### config.mk
export PLATFORM = asap7
export DESIGN_NAME = obi_mgr_be
export DESIGN_NICKNAME = d
export VERILOG_FILES = /design/src/rtl/obi_mgr_pkg.sv /design/src/rtl/obi_mgr_wdog.sv /design/src/rtl/obi_mgr_be.sv
export SDC_FILE = /design/constraint.sdc
export NUM_CORES = 1
export LEC_CHECK = 0
export BUFFER_PORTS_ARGS = -buffer_cell BUFx4_ASAP7_75t_R
export CORE_UTILIZATION = 35
export CORNER = BC
export DETAILED_ROUTE_END_ITERATION = 8
export PLACE_DENSITY = 0.57
export SYNTH_ARGS = -nofsm -noshare
export SYNTH_HDL_FRONTEND = slang
export SYNTH_SLANG_ARGS = --single-unit
### constraint.sdc
# times in ps, capacitances in fF
create_clock -name clk_i -period 400 [get_ports clk_i]
set_clock_uncertainty 5 [all_clocks]
set_input_delay 120 -clock clk_i [delete_from_list [all_inputs] [get_ports clk_i]]
set_output_delay 120 -clock clk_i [all_outputs]
set_load 10 [all_outputs]
### src/rtl/obi_mgr_pkg.sv
// obi_mgr_pkg: shared state encoding, default widths and the command legality check for obi_mgr_be
package obi_mgr_pkg;
  localparam int unsigned ADDR_WIDTH_DEF = 32;
  localparam int unsigned DATA_WIDTH_DEF = 32;
  localparam int unsigned TIMEOUT_CYCLES_DEF = 16;
  typedef enum logic [1:0] {
    IDLE   = 2'b00,
    ADDR   = 2'b01,
    WAIT_R = 2'b10,
    RESP   = 2'b11
  } state_e;
  function automatic logic cmd_legal(input logic be_any, input logic [1:0] addr_lo);
    return be_any && addr_lo == 2'b00;
  endfunction
endpackage

### src/rtl/obi_mgr_wdog.sv
// obi_mgr_wdog: counts enabled cycles and flags the LIMIT-th one; clear restarts it
module obi_mgr_wdog #(
  parameter int unsigned LIMIT = 16
) (
  input  logic clk_i,
  input  logic reset_ni,
  input  logic i_clear,
  input  logic i_en,
  output logic o_expired
);
  localparam int unsigned W = $clog2(LIMIT + 1);
  logic [W-1:0] r_cnt;
  assign o_expired = i_en && r_cnt == W'(LIMIT - 1);
  always_ff @(posedge clk_i or negedge reset_ni)
    if (!reset_ni) r_cnt <= '0;
    else if (i_clear) r_cnt <= '0;
    else if (i_en && !o_expired) r_cnt <= r_cnt + W'(1);
endmodule

### src/rtl/obi_mgr_be.sv
// obi_mgr_be: single-outstanding OBI manager with byte enables and alignment checking
// Optional WAIT_R watchdog with response draining is enabled by defining OBI_MGR_TIMEOUT_EN.
module obi_mgr_be import obi_mgr_pkg::*; #(
  parameter int unsigned ADDR_WIDTH     = ADDR_WIDTH_DEF,
  parameter int unsigned DATA_WIDTH     = DATA_WIDTH_DEF,
  parameter int unsigned TIMEOUT_CYCLES = TIMEOUT_CYCLES_DEF
) (
  input  logic                    clk_i,
  input  logic                    reset_ni,
  input  logic                    cmd_valid_i,
  output logic                    cmd_ready_o,
  input  logic [ADDR_WIDTH-1:0]   cmd_addr_i,
  input  logic                    cmd_we_i,
  input  logic [DATA_WIDTH/8-1:0] cmd_be_i,
  input  logic [DATA_WIDTH-1:0]   cmd_wdata_i,
  output logic                    rsp_valid_o,
  input  logic                    rsp_ready_i,
  output logic [DATA_WIDTH-1:0]   rsp_rdata_o,
  output logic                    rsp_err_o,
  output logic                    obi_req_o,
  input  logic                    obi_gnt_i,
  output logic [ADDR_WIDTH-1:0]   obi_addr_o,
  output logic                    obi_we_o,
  output logic [DATA_WIDTH/8-1:0] obi_be_o,
  output logic [DATA_WIDTH-1:0]   obi_wdata_o,
  input  logic                    obi_rvalid_i,
  output logic                    obi_rready_o,
  input  logic [DATA_WIDTH-1:0]   obi_rdata_i,
  input  logic                    obi_err_i,
  output logic                    busy_o
);
  localparam int unsigned BW = DATA_WIDTH / 8;
  state_e                r_state;
  logic [ADDR_WIDTH-1:0] r_addr;
  logic                  r_we;
  logic [BW-1:0]         r_be;
  logic [DATA_WIDTH-1:0] r_wdata;
  logic [DATA_WIDTH-1:0] r_rdata;
  logic                  r_err;
  logic                  w_req;
  logic                  w_resp;
  logic                  w_expired;
  logic                  w_drain;
  assign w_req        = r_state == ADDR;
  assign w_resp       = r_state == RESP;
  assign busy_o       = r_state != IDLE;
  assign cmd_ready_o  = r_state == IDLE && !w_drain;
  assign obi_req_o    = w_req;
  assign obi_addr_o   = w_req ? r_addr : '0;
  assign obi_we_o     = w_req ? r_we : 1'b0;
  assign obi_be_o     = w_req ? r_be : '0;
  assign obi_wdata_o  = w_req ? r_wdata : '0;
  assign obi_rready_o = r_state == WAIT_R || w_drain;
  assign rsp_valid_o  = w_resp;
  assign rsp_rdata_o  = w_resp ? r_rdata : '0;
  assign rsp_err_o    = w_resp ? r_err : 1'b0;
  always_ff @(posedge clk_i or negedge reset_ni)
    if (!reset_ni) begin
      r_state <= IDLE;
      r_addr  <= '0;
      r_we    <= 1'b0;
      r_be    <= '0;
      r_wdata <= '0;
      r_rdata <= '0;
      r_err   <= 1'b0;
    end else begin
      case (r_state)
        IDLE: if (cmd_valid_i && cmd_ready_o) begin
          r_addr  <= cmd_addr_i;
          r_we    <= cmd_we_i;
          r_be    <= cmd_be_i;
          r_wdata <= cmd_wdata_i;
          r_rdata <= '0;
          r_err   <= !cmd_legal(|cmd_be_i, cmd_addr_i[1:0]);
          r_state <= cmd_legal(|cmd_be_i, cmd_addr_i[1:0]) ? ADDR : RESP;
        end
        ADDR: if (obi_gnt_i) r_state <= WAIT_R;
        WAIT_R: if (obi_rvalid_i) begin
          r_rdata <= r_we ? '0 : obi_rdata_i;
          r_err   <= obi_err_i;
          r_state <= RESP;
        end else if (w_expired) begin
          r_rdata <= '0;
          r_err   <= 1'b1;
          r_state <= RESP;
        end
        default: if (rsp_ready_i) r_state <= IDLE;
      endcase
    end
`ifdef OBI_MGR_TIMEOUT_EN
  logic r_drain;
  obi_mgr_wdog #(.LIMIT(TIMEOUT_CYCLES)) u_wdog (
    .clk_i     (clk_i),
    .reset_ni  (reset_ni),
    .i_clear   (r_state != WAIT_R),
    .i_en      (r_state == WAIT_R),
    .o_expired (w_expired)
  );
  // a timed-out read still owes us one rvalid; swallow it before the next command
  always_ff @(posedge clk_i or negedge reset_ni)
    if (!reset_ni) r_drain <= 1'b0;
    else if (r_state == WAIT_R && !obi_rvalid_i && w_expired) r_drain <= 1'b1;
    else if (r_drain && obi_rvalid_i) r_drain <= 1'b0;
  assign w_drain = r_drain;
`else
  assign w_expired = 1'b0;
  assign w_drain   = 1'b0;
`endif
endmodule

### After elaboration in Yosys (flattened, before gate mapping)

Index checks and enable logic that the tools add are counted.

* mux-type cells: 19
* eq/ne operators: 6
* reductions and logical operators: 12

Operator list (number)
* 32-bit two-way mux: 6
* 32-bit one-hot mux with 2 select lines: 1
* 2-bit two-way mux: 5
* 2-bit one-hot mux with 3 select lines: 1
* 2-bit == test, second input constant: 2
* 2-bit zero test: 2
* 1-bit two-way mux: 4
* 4-bit two-way mux: 1
* 2-bit != test, second input constant: 2
* 4-bit AND reduction: 1
* 2-bit nonzero test: 2
* 4-bit nonzero test: 1
* 4-bit OR reduction: 1
* 3-bit AND reduction: 1
* 2-bit by 1-bit == test with 1-bit output, second input constant: 1
* 1-bit logical AND: 2
* 2-bit by 1-bit != test with 1-bit output, second input constant: 1
* 1-bit one-hot mux with 2 select lines: 1
* 2-bit AND reduction: 1
* 1-bit zero test: 1

* word-level logic and storage cells: 44
* register bits: 104

### Logic depth before layout (Yosys ltp)

Gate-level depths: netlist of run 1.

* word-level depth: 5
* mapped depth: 6
* gate-level depth less buffers: 4

### Least setup slack after synthesis of run 1

OpenSTA, ideal clock, no wires.

* path type: reg2out
* start point: register r_state[0]
* end point: output cmd_ready_o
* arrival time: 184.8 ps
* stages on the path, launching flop included: 5
* slack: 90.2 ps
* required time: 275.0 ps
* buffers on the path: 2
* cell sequence: DFFASRHQNx1 BUFx2 BUFx2 NAND2x1 INVx1

* longest elaborated chain between the ends: 1

RTL lines
* start: declaration: line obi_mgr_be.sv:33 `state_e r_state;`
* start signal: assignment: line obi_mgr_be.sv:75 `r_state <= cmd_legal(|cmd_be_i, cmd_addr_i[1:0]) ? ADDR : RESP;`
* 2-bit zero test: line obi_mgr_be.sv:47 `assign cmd_ready_o = r_state == IDLE && !w_drain;`
* end: declaration: line obi_mgr_be.sv:11 `output logic cmd_ready_o,`

Every way passes these cells.

### Worst setup path in the final report of run 1

* start point: register r_state[1]
* end point: output obi_addr_o[20]

* longest elaborated chain between the ends: 2

RTL lines
* 2-bit by 1-bit == test with 1-bit output: line obi_mgr_be.sv:44 `assign w_req = r_state == ADDR;`
* 32-bit two-way mux: line obi_mgr_be.sv:49 `assign obi_addr_o = w_req ? r_addr : '0;`
* end: declaration: line obi_mgr_be.sv:22 `output logic [ADDR_WIDTH-1:0] obi_addr_o,`

Every way passes these cells.

==> out/metrics.cfg, run 1 <==
[placement]
dp_cells=904
place_congestion=0.547
post-dp-hpwl_um=1380
io_buffers=214

[finish]
instances_no_fill=920
n_antenna_cell=0
fin_nets=915
area_delta_synth_final_pct=36.6
drive_gt1_frac=0.347
final_util=0.487

[worst_setup_path]
critPathRequiredTime_ps=275
crit_fanout=13
slowest_delay_ps=73
critPathLaunchType=flop
end_kind=primary output
cp_slowest_cell=DFFASRHQNx1
critPathKind=reg -> out
critPathTopFamily=flip-flops
worstPathCellList=NAND2x2 > BUFx3 > NOR2x1 > BUFx4
crit_arrival_ps=248
path_buf_inv=2

[routing]
routed_wl_um=1870
drc=0
routed_via_density=6.13
ant_nets=0
vias=5638
first_pass_iters=4
drt_iter0_drc=118
routedWlPerCell_um=2.03

[floorplan]
die-area_um2=281
die_h_um=16.8
core_area_um2=214
die_x_um=16.8
start_util=0.356
num_rows=54
io_pins=215

[cts]
cts_tree=built
clock_sinks=104
path_clk_slew_ps=22
htree_levels=3
cts-buffers-inserted=9
cts.path.max_buffers=2
clock_latency_ps=49
cts-root-buf=BUFx4

[sta]
rsz0062_at_grt=false
period_needed_ps=373
max_freq_mhz=2680
worstMarginPinSlew_ps=233
relSlewSlack=0.271
setup_viol=0
whs_ps=46.6
fin_tns_setup_ps=0
final.period_utilization=0.932
drv_slew=0
hold_viol_final=0

[yosys]
avgSynthCellArea_um2=0.150
synthCells=510
synth_area_um2=76.3
async_reset_ff_frac=1.00
ys_seq_elements=104
synth_area_leaders=DFFASRHQNx1 (52%), NOR2x1 (20%), AO21x1 (8.5%)
yosysSeqAreaShare=0.517
ys.flop_type=DFFASRHQNx1
synthTopCellsByCount=NOR2x1 (171), DFFASRHQNx1 (104), AO21x1 (74)
synth_area_leader_cell=DFFASRHQNx1
yosysMostFrequentCell=NOR2x1
synth_cell_types=26
yosysTopAreaCellShare=0.517
ys_warn_count=1

[pwr]
leakagePower_nw=50.5
p_total_mw=2.26
powerDensity_nw_per_um2=21600
ir_drop_mv=4.88

[job]
drv_cap=0

[run_status]
outcome=completed

[global_routing]
grt_pass1_wl_um=2900
grt_max_degree=105
grt_usage=0.0808
grt_overflow=0
grt_pass1_vias=5443

[min_path]
hp-class=reg -> reg

==> routing by layer <==
metal,vias to the layer above,track usage,routed length [um]
M1,2154,-,-
M7,-,0,0
M2,2976,0.182,722
M3,385,0.143,803
M4,123,0.0405,216
M5,0,0.0373,123
M6,0,0,0
==> area by class of cell <==
cell class                 instances  area, um2
clock buffer                      12       1.56
clock inverter                     4      0.598
fill                            1132        110
inverter                          38       1.68
multi-input combinational        324       30.3
sequential                       104       39.4
tap                              108       3.15
tie                              104       4.55
timing repair buffer             226       23.1
==> path summary, 6_finish.rpt <==
| kind | to | startpoint | slack (ps) | cells after the start |
|---|---|---|---|---|
| min in group asynchronous | r_wdata[29] | reset_ni | 88 | 1 |
| max in group asynchronous | r_addr[26] | reset_ni | 236 | 1 |
| worst max register to register | r_rdata[13] | r_state[1] | 156 | 5 |
| worst max-delay path | obi_addr_o[20] | r_state[1] | 27 | 4 |
| worst min register to register | r_rdata[0] | r_rdata[0] | 47 | 2 |
| worst min-delay path | r_rdata[0] | r_rdata[0] | 47 | 2 |
==> tightest hold or removal path: stages (launching register included) <==
cell,delay [ps]
DFFASRHQNx1,44
INVx1,7
AO21x1,15
==> per-stage QoR <==
step	cell area [um2]	setup WS (ps)
2_1_floorplan	80.8	90.2
3_3_place_gp	102	74.5
3_5_place_dp	102	72.8
4_1_cts	104	15.5
5_1_grt	104	14.9
6_report	104	27.1
==> placed cells by master (no fill, tap or decap) <==
cell          synthesis  layout
AO221x1               1       1
OR3x1                 1       1
AND2x2                2       2
AND3x4                1       1
INVx2                 1       1
OR4x1                 1       1
CKINVDCx5p33          0       1
NOR3x1                1       1
AND2x4                1       1
BUFx8                 0       1
DFFASRHQNx1         104     104
NAND2x2               1       2
OR2x2                 2       1
AO32x1                1       1
INVx5                 0       1
TIEHIx1               1     104
BUFx12                0       2
BUFx4                 0     223
OA21x2                1       1
AO21x2               30      30
AND5x1               32      32
AOI21x1               1       1
NAND2x1               3       2
INVx1                37      37
INVx4                 0       2
BUFx6f                5       3
NOR2x1              171     171
AO21x1               74      74
BUFx3                10       9
OR2x4                 0       1
==> sequential cells by signal, summed over array words and instances, names as in the netlist <==
| signal | count |
|---|---|
| r_be | 4 |
| r_addr | 32 |
| r_we | 1 |
| r_err | 1 |
| r_wdata | 32 |
| r_rdata | 32 |
| r_state | 2 |
==> cell families (layout without fill, tap and decap cells) <==
logic type      Yosys count  in the layout  share of synthesized area
simple gates            216            216                      0.264
compound gates          108            108                      0.131
flops                   104            104                      0.517
buf+inv                  81            280                     0.0877
other cells               1            104                   0.000573
==> power breakdown <==
group	internal, mW	switching, mW
Combinational	0.487	0.743
Sequential	0.623	0.159
Clock	0.107	0.137
==> repair_timing <==
| action | 4_1_cts | 5_1_grt |
|---|---|---|
| hold buffers | 0 | 0 |
| resized for setup | 0 | 1 |
| setup buffers | 0 | 0 |
| endpoints found under the setup margin | 0 | 4 |
No activity file was read; power rests on OpenSTA's default activity.
==> inputs of run 2 (changes only) <==
--- a/config.mk
+++ b/config.mk
@@ -8,2 +8,4 @@
 export BUFFER_PORTS_ARGS = -buffer_cell BUFx4_ASAP7_75t_R
+export CELL_PAD_IN_SITES_DETAIL_PLACEMENT = 1
+export CELL_PAD_IN_SITES_GLOBAL_PLACEMENT = 1
 export CORE_UTILIZATION = 35
@@ -11,3 +13,3 @@
 export DETAILED_ROUTE_END_ITERATION = 8
-export PLACE_DENSITY = 0.57
+export PLACE_DENSITY = 0.71
 export SYNTH_ARGS = -nofsm -noshare
==> constraint.sdc (replaced) <==
# times in ps, capacitances in fF
create_clock -name clk_i -period 400 [get_ports clk_i]
set_clock_uncertainty 5 [all_clocks]
set_input_delay 100 -clock clk_i [delete_from_list [all_inputs] [get_ports clk_i]]
set_output_delay 100 -clock clk_i [all_outputs]
set_load 10 [all_outputs]
==> run 2 against run 1 <==
The flow now finishes with violations (negative setup slack); design area decreased by 0.11%; global-route usage increased by 0.36 points; die area stayed put; clock power shrank 4%; fmax shrank 8.1%; final cell count rose by 0.22%; sequential share of layout area about the same; first-iteration DRC count is 8.5% lower.
==> out/metrics.cfg, run 2 (synthesized netlist as in run 1, its figures left out) <==
[run_status]
outcome=finished with violations
violations=negative setup slack

[sta]
fin_tns_setup_ps=-39.6
setup_viol=14
worstMarginPinSlew_ps=293
period_needed_ps=406
final.period_utilization=1.01
drv_slew=0
max_freq_mhz=2470
relSlewSlack=0.0846
whs_ps=46.3
layout_setup_ws_ps=-5.65
hold_viol_final=0

[finish]
instances_no_fill=922
area_delta_synth_final_pct=36.5
drive_gt1_frac=0.350
final_cell_mix=BUFx4 (223), NOR2x1 (170), DFFASRHQNx1 (104), TIEHIx1 (104), AO21x1 (74)
final_area_um2=104
reg_top3=r_addr: 32 flops, r_rdata: 32 flops, r_wdata: 32 flops
fin_nets=917
n_fill_cell=1449
final_util=0.486
regArea_um2=39.4
multi_input_area_um2=30.3
final_common_cell=BUFx4
n_antenna_cell=0

[routing]
routed_wl_um=1970
routedWlPerCell_um=2.14
dr_wl_m4_um=241
wl_m3_um=874
drt_iter0_drc=108
wl_m2_um=728
vias=5763
drc=0
ant_nets=0
routed_via_density=6.25
first_pass_iters=3

[worst_setup_path]
critPathTopFamily=buffers and inverters
cp_slowest_cell=DFFASRHQNx1
worstPathCellList=INVx1 > NAND2x2 > BUFx6f > NOR2x1 > BUFx4
ff2ff_setup_slack_ps=154
slowest_delay_ps=58
critPathLaunch=r_state[0]
critPathKind=reg -> out
end_kind=primary output
path_buf_inv=3
worstReg2RegStart=r_state[1]
path_depth=5
crit_fanout=70
critPathRequiredTime_ps=295
crit_arrival_ps=301
rr_endpoint=r_rdata[25]
setup.worst_path.end=obi_be_o[1]
reg2reg_depth=6
critPathLaunchType=flop

[placement]
place_area_um2=102
io_buffers=214
post-dp-hpwl_um=1450
dp_cells=900
pre_cts_ws_ps=75.5
place_congestion=0.559

[cts]
cts.path.max_buffers=2
cts-buffers-inserted=9
cts-root-buf=BUFx4
path_clk_slew_ps=21
cts_tree=built
clock_latency_ps=49
clock_sinks=104
htree_levels=3
ctsHoldBuffers=0

[job]
drv_cap=0

[floorplan]
die_h_um=16.8
num_rows=54
core_area_um2=214
io_pins=215
start_util=0.356
die_x_um=16.8
die-area_um2=281

[pwr]
ir_drop_mv=6.87
leakagePower_nw=50.2
p_total_mw=2.28
powerDensity_nw_per_um2=21900

[global_routing]
grt_overflow=0
grt_usage=0.0845
grt_pass1_vias=5846
grt_pass1_wl_um=3060
grt_max_degree=105

[min_path]
hp-class=reg -> reg

-- run 2: area by class of cell --
cell class | count | area share
flip-flops and latches | 104 | 0.378
well taps | 108 | 0.0302
repair buffers | 228 | 0.223
tie cells | 104 | 0.0437
multi-input cells | 324 | 0.291
clock buffers | 13 | 0.0151
clock inverters | 3 | 0.00252
inverters | 38 | 0.0161
-- run 2: worst min path at each step --
stage	start	endpoint	slack, ps	cells past startpoint
floorplan	r_err	r_err	43	2
global placement	r_err	r_err	46	2
detailed placement	r_rdata[30]	r_rdata[30]	46	2
CTS	r_err	r_err	47	2
global route	r_rdata[29]	r_rdata[29]	49	2
finish	r_err	r_err	46	2
-- run 2: routing by layer --
layer,up-vias,share of wire,global-route usage
M4,125,0.12,0.0487
M6,0,0,0
M3,371,0.44,0.152
M1,2158,-,-
M2,3107,0.37,0.180
M7,-,0,0
M5,2,0.064,0.0398
-- run 2: where the power goes --
part	leakage (nW)	total, mW	internal (mW)	switching (mW)
Clock	1.46	0.234	0.102	0.133
Combinational	37.0	1.26	0.507	0.753
Sequential	11.7	0.782	0.623	0.158
-- run 2: worst register-to-register path, stage by stage (launching register included) --
cell,delay (ps)
DFFASRHQNx1,42
BUFx3,19
BUFx3,20
INVx2,34
AO21x2,36
NAND2x2,40
AO21x2,39
-- run 2: what timing repair did --
item | 4_1_cts | 5_1_grt
setup endpoints to repair | 0 | 38
setup buffers | 0 | 6
gates resized for setup | 0 | 1
==> inputs of run 3 (changes only) <==
- CORE_UTILIZATION: 35 -> 40
- PLACE_DENSITY: 0.71 -> 0.79
==> run 3 against run 2 <==
The run now ends clean; design area is 0.70% lower; fmax is 13% higher; global-route usage is 0.97 points higher; register-to-register slack worse by 45 ps; sequential power is 1% higher; hold slack worse by 1.6 ps; critical endpoint is now rsp_rdata_o[6].
==> out/metrics.cfg, run 3 (synthesized netlist as in run 1, its figures left out) <==
[pwr]
powerDensity_nw_per_um2=21800
p_comb_frac=0.544
switching_share=0.464
p_int_mw=1.21
p_total_mw=2.25
clockPowerShare=0.106
netSwitchingPower_mw=1.05
leakagePower_nw=50.0
p_seq_frac=0.351
ir_drop_mv=5.01

[min_path]
hp-class=reg -> reg
worstHoldPathCells=2
hold_end=r_err
min_from=r_err

[cts]
path_clk_slew_ps=22
htree_levels=3
clock_sinks=104
cts_tree=built
ctsHoldBuffers=0
postCtsSetupBuffers=0
clock_latency_ps=49
cts.path.max_buffers=2
cts-buffers-inserted=9
cts-root-buf=BUFx4
ctsResizeCount=0

[placement]
place_congestion=0.578
io_buffers=214
post-dp-hpwl_um=1440
place_area_um2=102
dp_cells=893

[finish]
n_antenna_cell=0
final_common_cell=BUFx4
instances_no_fill=909
final_area_um2=103
drive_gt1_frac=0.345
final_util=0.556
n_fill_cell=1327
multi_input_area_um2=30.2
regArea_um2=39.4
area_delta_synth_final_pct=35.5
reg_top3=r_addr: 32 flops, r_rdata: 32 flops, r_wdata: 32 flops
fin_nets=912
final_cell_mix=BUFx4 (223), NOR2x1 (171), DFFASRHQNx1 (104), TIEHIx1 (104), AO21x1 (74)

[worst_setup_path]
worstPathCellList=OR2x2 > BUFx3 > NOR2x1 > BUFx4
rr_endpoint=r_addr[9]
critPathLaunch=r_state[1]
cp_slowest_cell=DFFASRHQNx1
end_kind=primary output
reg2reg_depth=5
critPathKind=reg -> out
critPathLaunchType=flop
crit_fanout=34
slowest_delay_ps=73
critPathRequiredTime_ps=295
crit_arrival_ps=253
ff2ff_setup_slack_ps=108
worstReg2RegStart=r_state[0]

[run_status]
outcome=completed

[sta]
final.period_utilization=0.895
drv_slew=0
hold_viol_final=0
worstMarginPinSlew_ps=266
relSlewSlack=0.168
rsz0062_at_grt=false
max_freq_mhz=2790
setup_viol=0
period_needed_ps=358
fin_tns_setup_ps=0

[floorplan]
die-area_um2=250
die_x_um=15.8
die_h_um=15.8
num_rows=50
core_area_um2=186
io_pins=215
start_util=0.411

[global_routing]
top_usage_layer=M2
grt_pass1_vias=5689
grt_overflow=0
grt_pass1_wl_um=2990
grt_usage=0.0941
use_m2=0.206
use_m4=0.0495
grt_max_degree=105
m3_usage=0.170

[routing]
vias=5734
routed_wl_um=1930
first_pass_iters=4
routedWlPerCell_um=2.12
routed_via_density=6.31
drt_iter0_drc=213
ant_nets=0
drc=0

[job]
drv_cap=0

==> run 3: routing by layer <==
layer	vias to the layer above	routed length, um
M7	-	0
M6	0	0
M5	0	137
M4	115	257
M3	397	845
M2	3074	689
M1	2148	-
==> run 3: worst max-delay path, delay by kind of cell, from the launching register on <==
| family | cells | cell delay, ps |
|---|---|---|
| buffers and inverters | 2 | 69 |
| and+or+nand+nor | 2 | 42 |
| DFF | 1 | 73 |
==> run 3: worst max path at each step <==
| stage | to | slack [ps] | cells after the start |
|---|---|---|---|
| 6_report | rsp_rdata_o[6] | 42 | 4 |
| 5_1_grt | obi_addr_o[12] | 30 | 4 |
| 4_1_cts | obi_req_o | 39 | 4 |
| 3_5_place_dp | obi_req_o | 95 | 4 |
| 3_3_place_gp | obi_req_o | 98 | 4 |
| 2_1_floorplan | cmd_ready_o | 110 | 4 |
==> run 3: layout make-up <==
class / count / share of cell area
Clock buffer: 12 / 0.0145
Clock inverter: 4 / 0.00381
Inverter: 38 / 0.0162
Multi-Input combinational cell: 324 / 0.292
Sequential cell: 104 / 0.381
Tap cell: 100 / 0.0282
Tie cell: 104 / 0.0440
Timing Repair Buffer: 223 / 0.220
==> run 3: power groups by stage <==
| stage | combinational [mW] | clock, mW | sequential, mW |
|---|---|---|---|
| after floorplan | 1.03 | 0 | 0.773 |
| after global placement | 1.21 | 0 | 0.800 |
| after detailed placement | 1.23 | 0 | 0.800 |
| after CTS | 1.23 | 0.242 | 0.791 |
| after global routing | 1.27 | 0.252 | 0.801 |
| final | 1.23 | 0.238 | 0.790 |
==> run 3: metrics by stage <==
stage               hold slack [ps]  setup WS, ps
floorplan                      43.1           110
global placement               44.5          97.9
detailed placement             44.5          94.9
CTS                            44.8          39.5
global route                   47.0          30.0
finish                         44.6          41.9
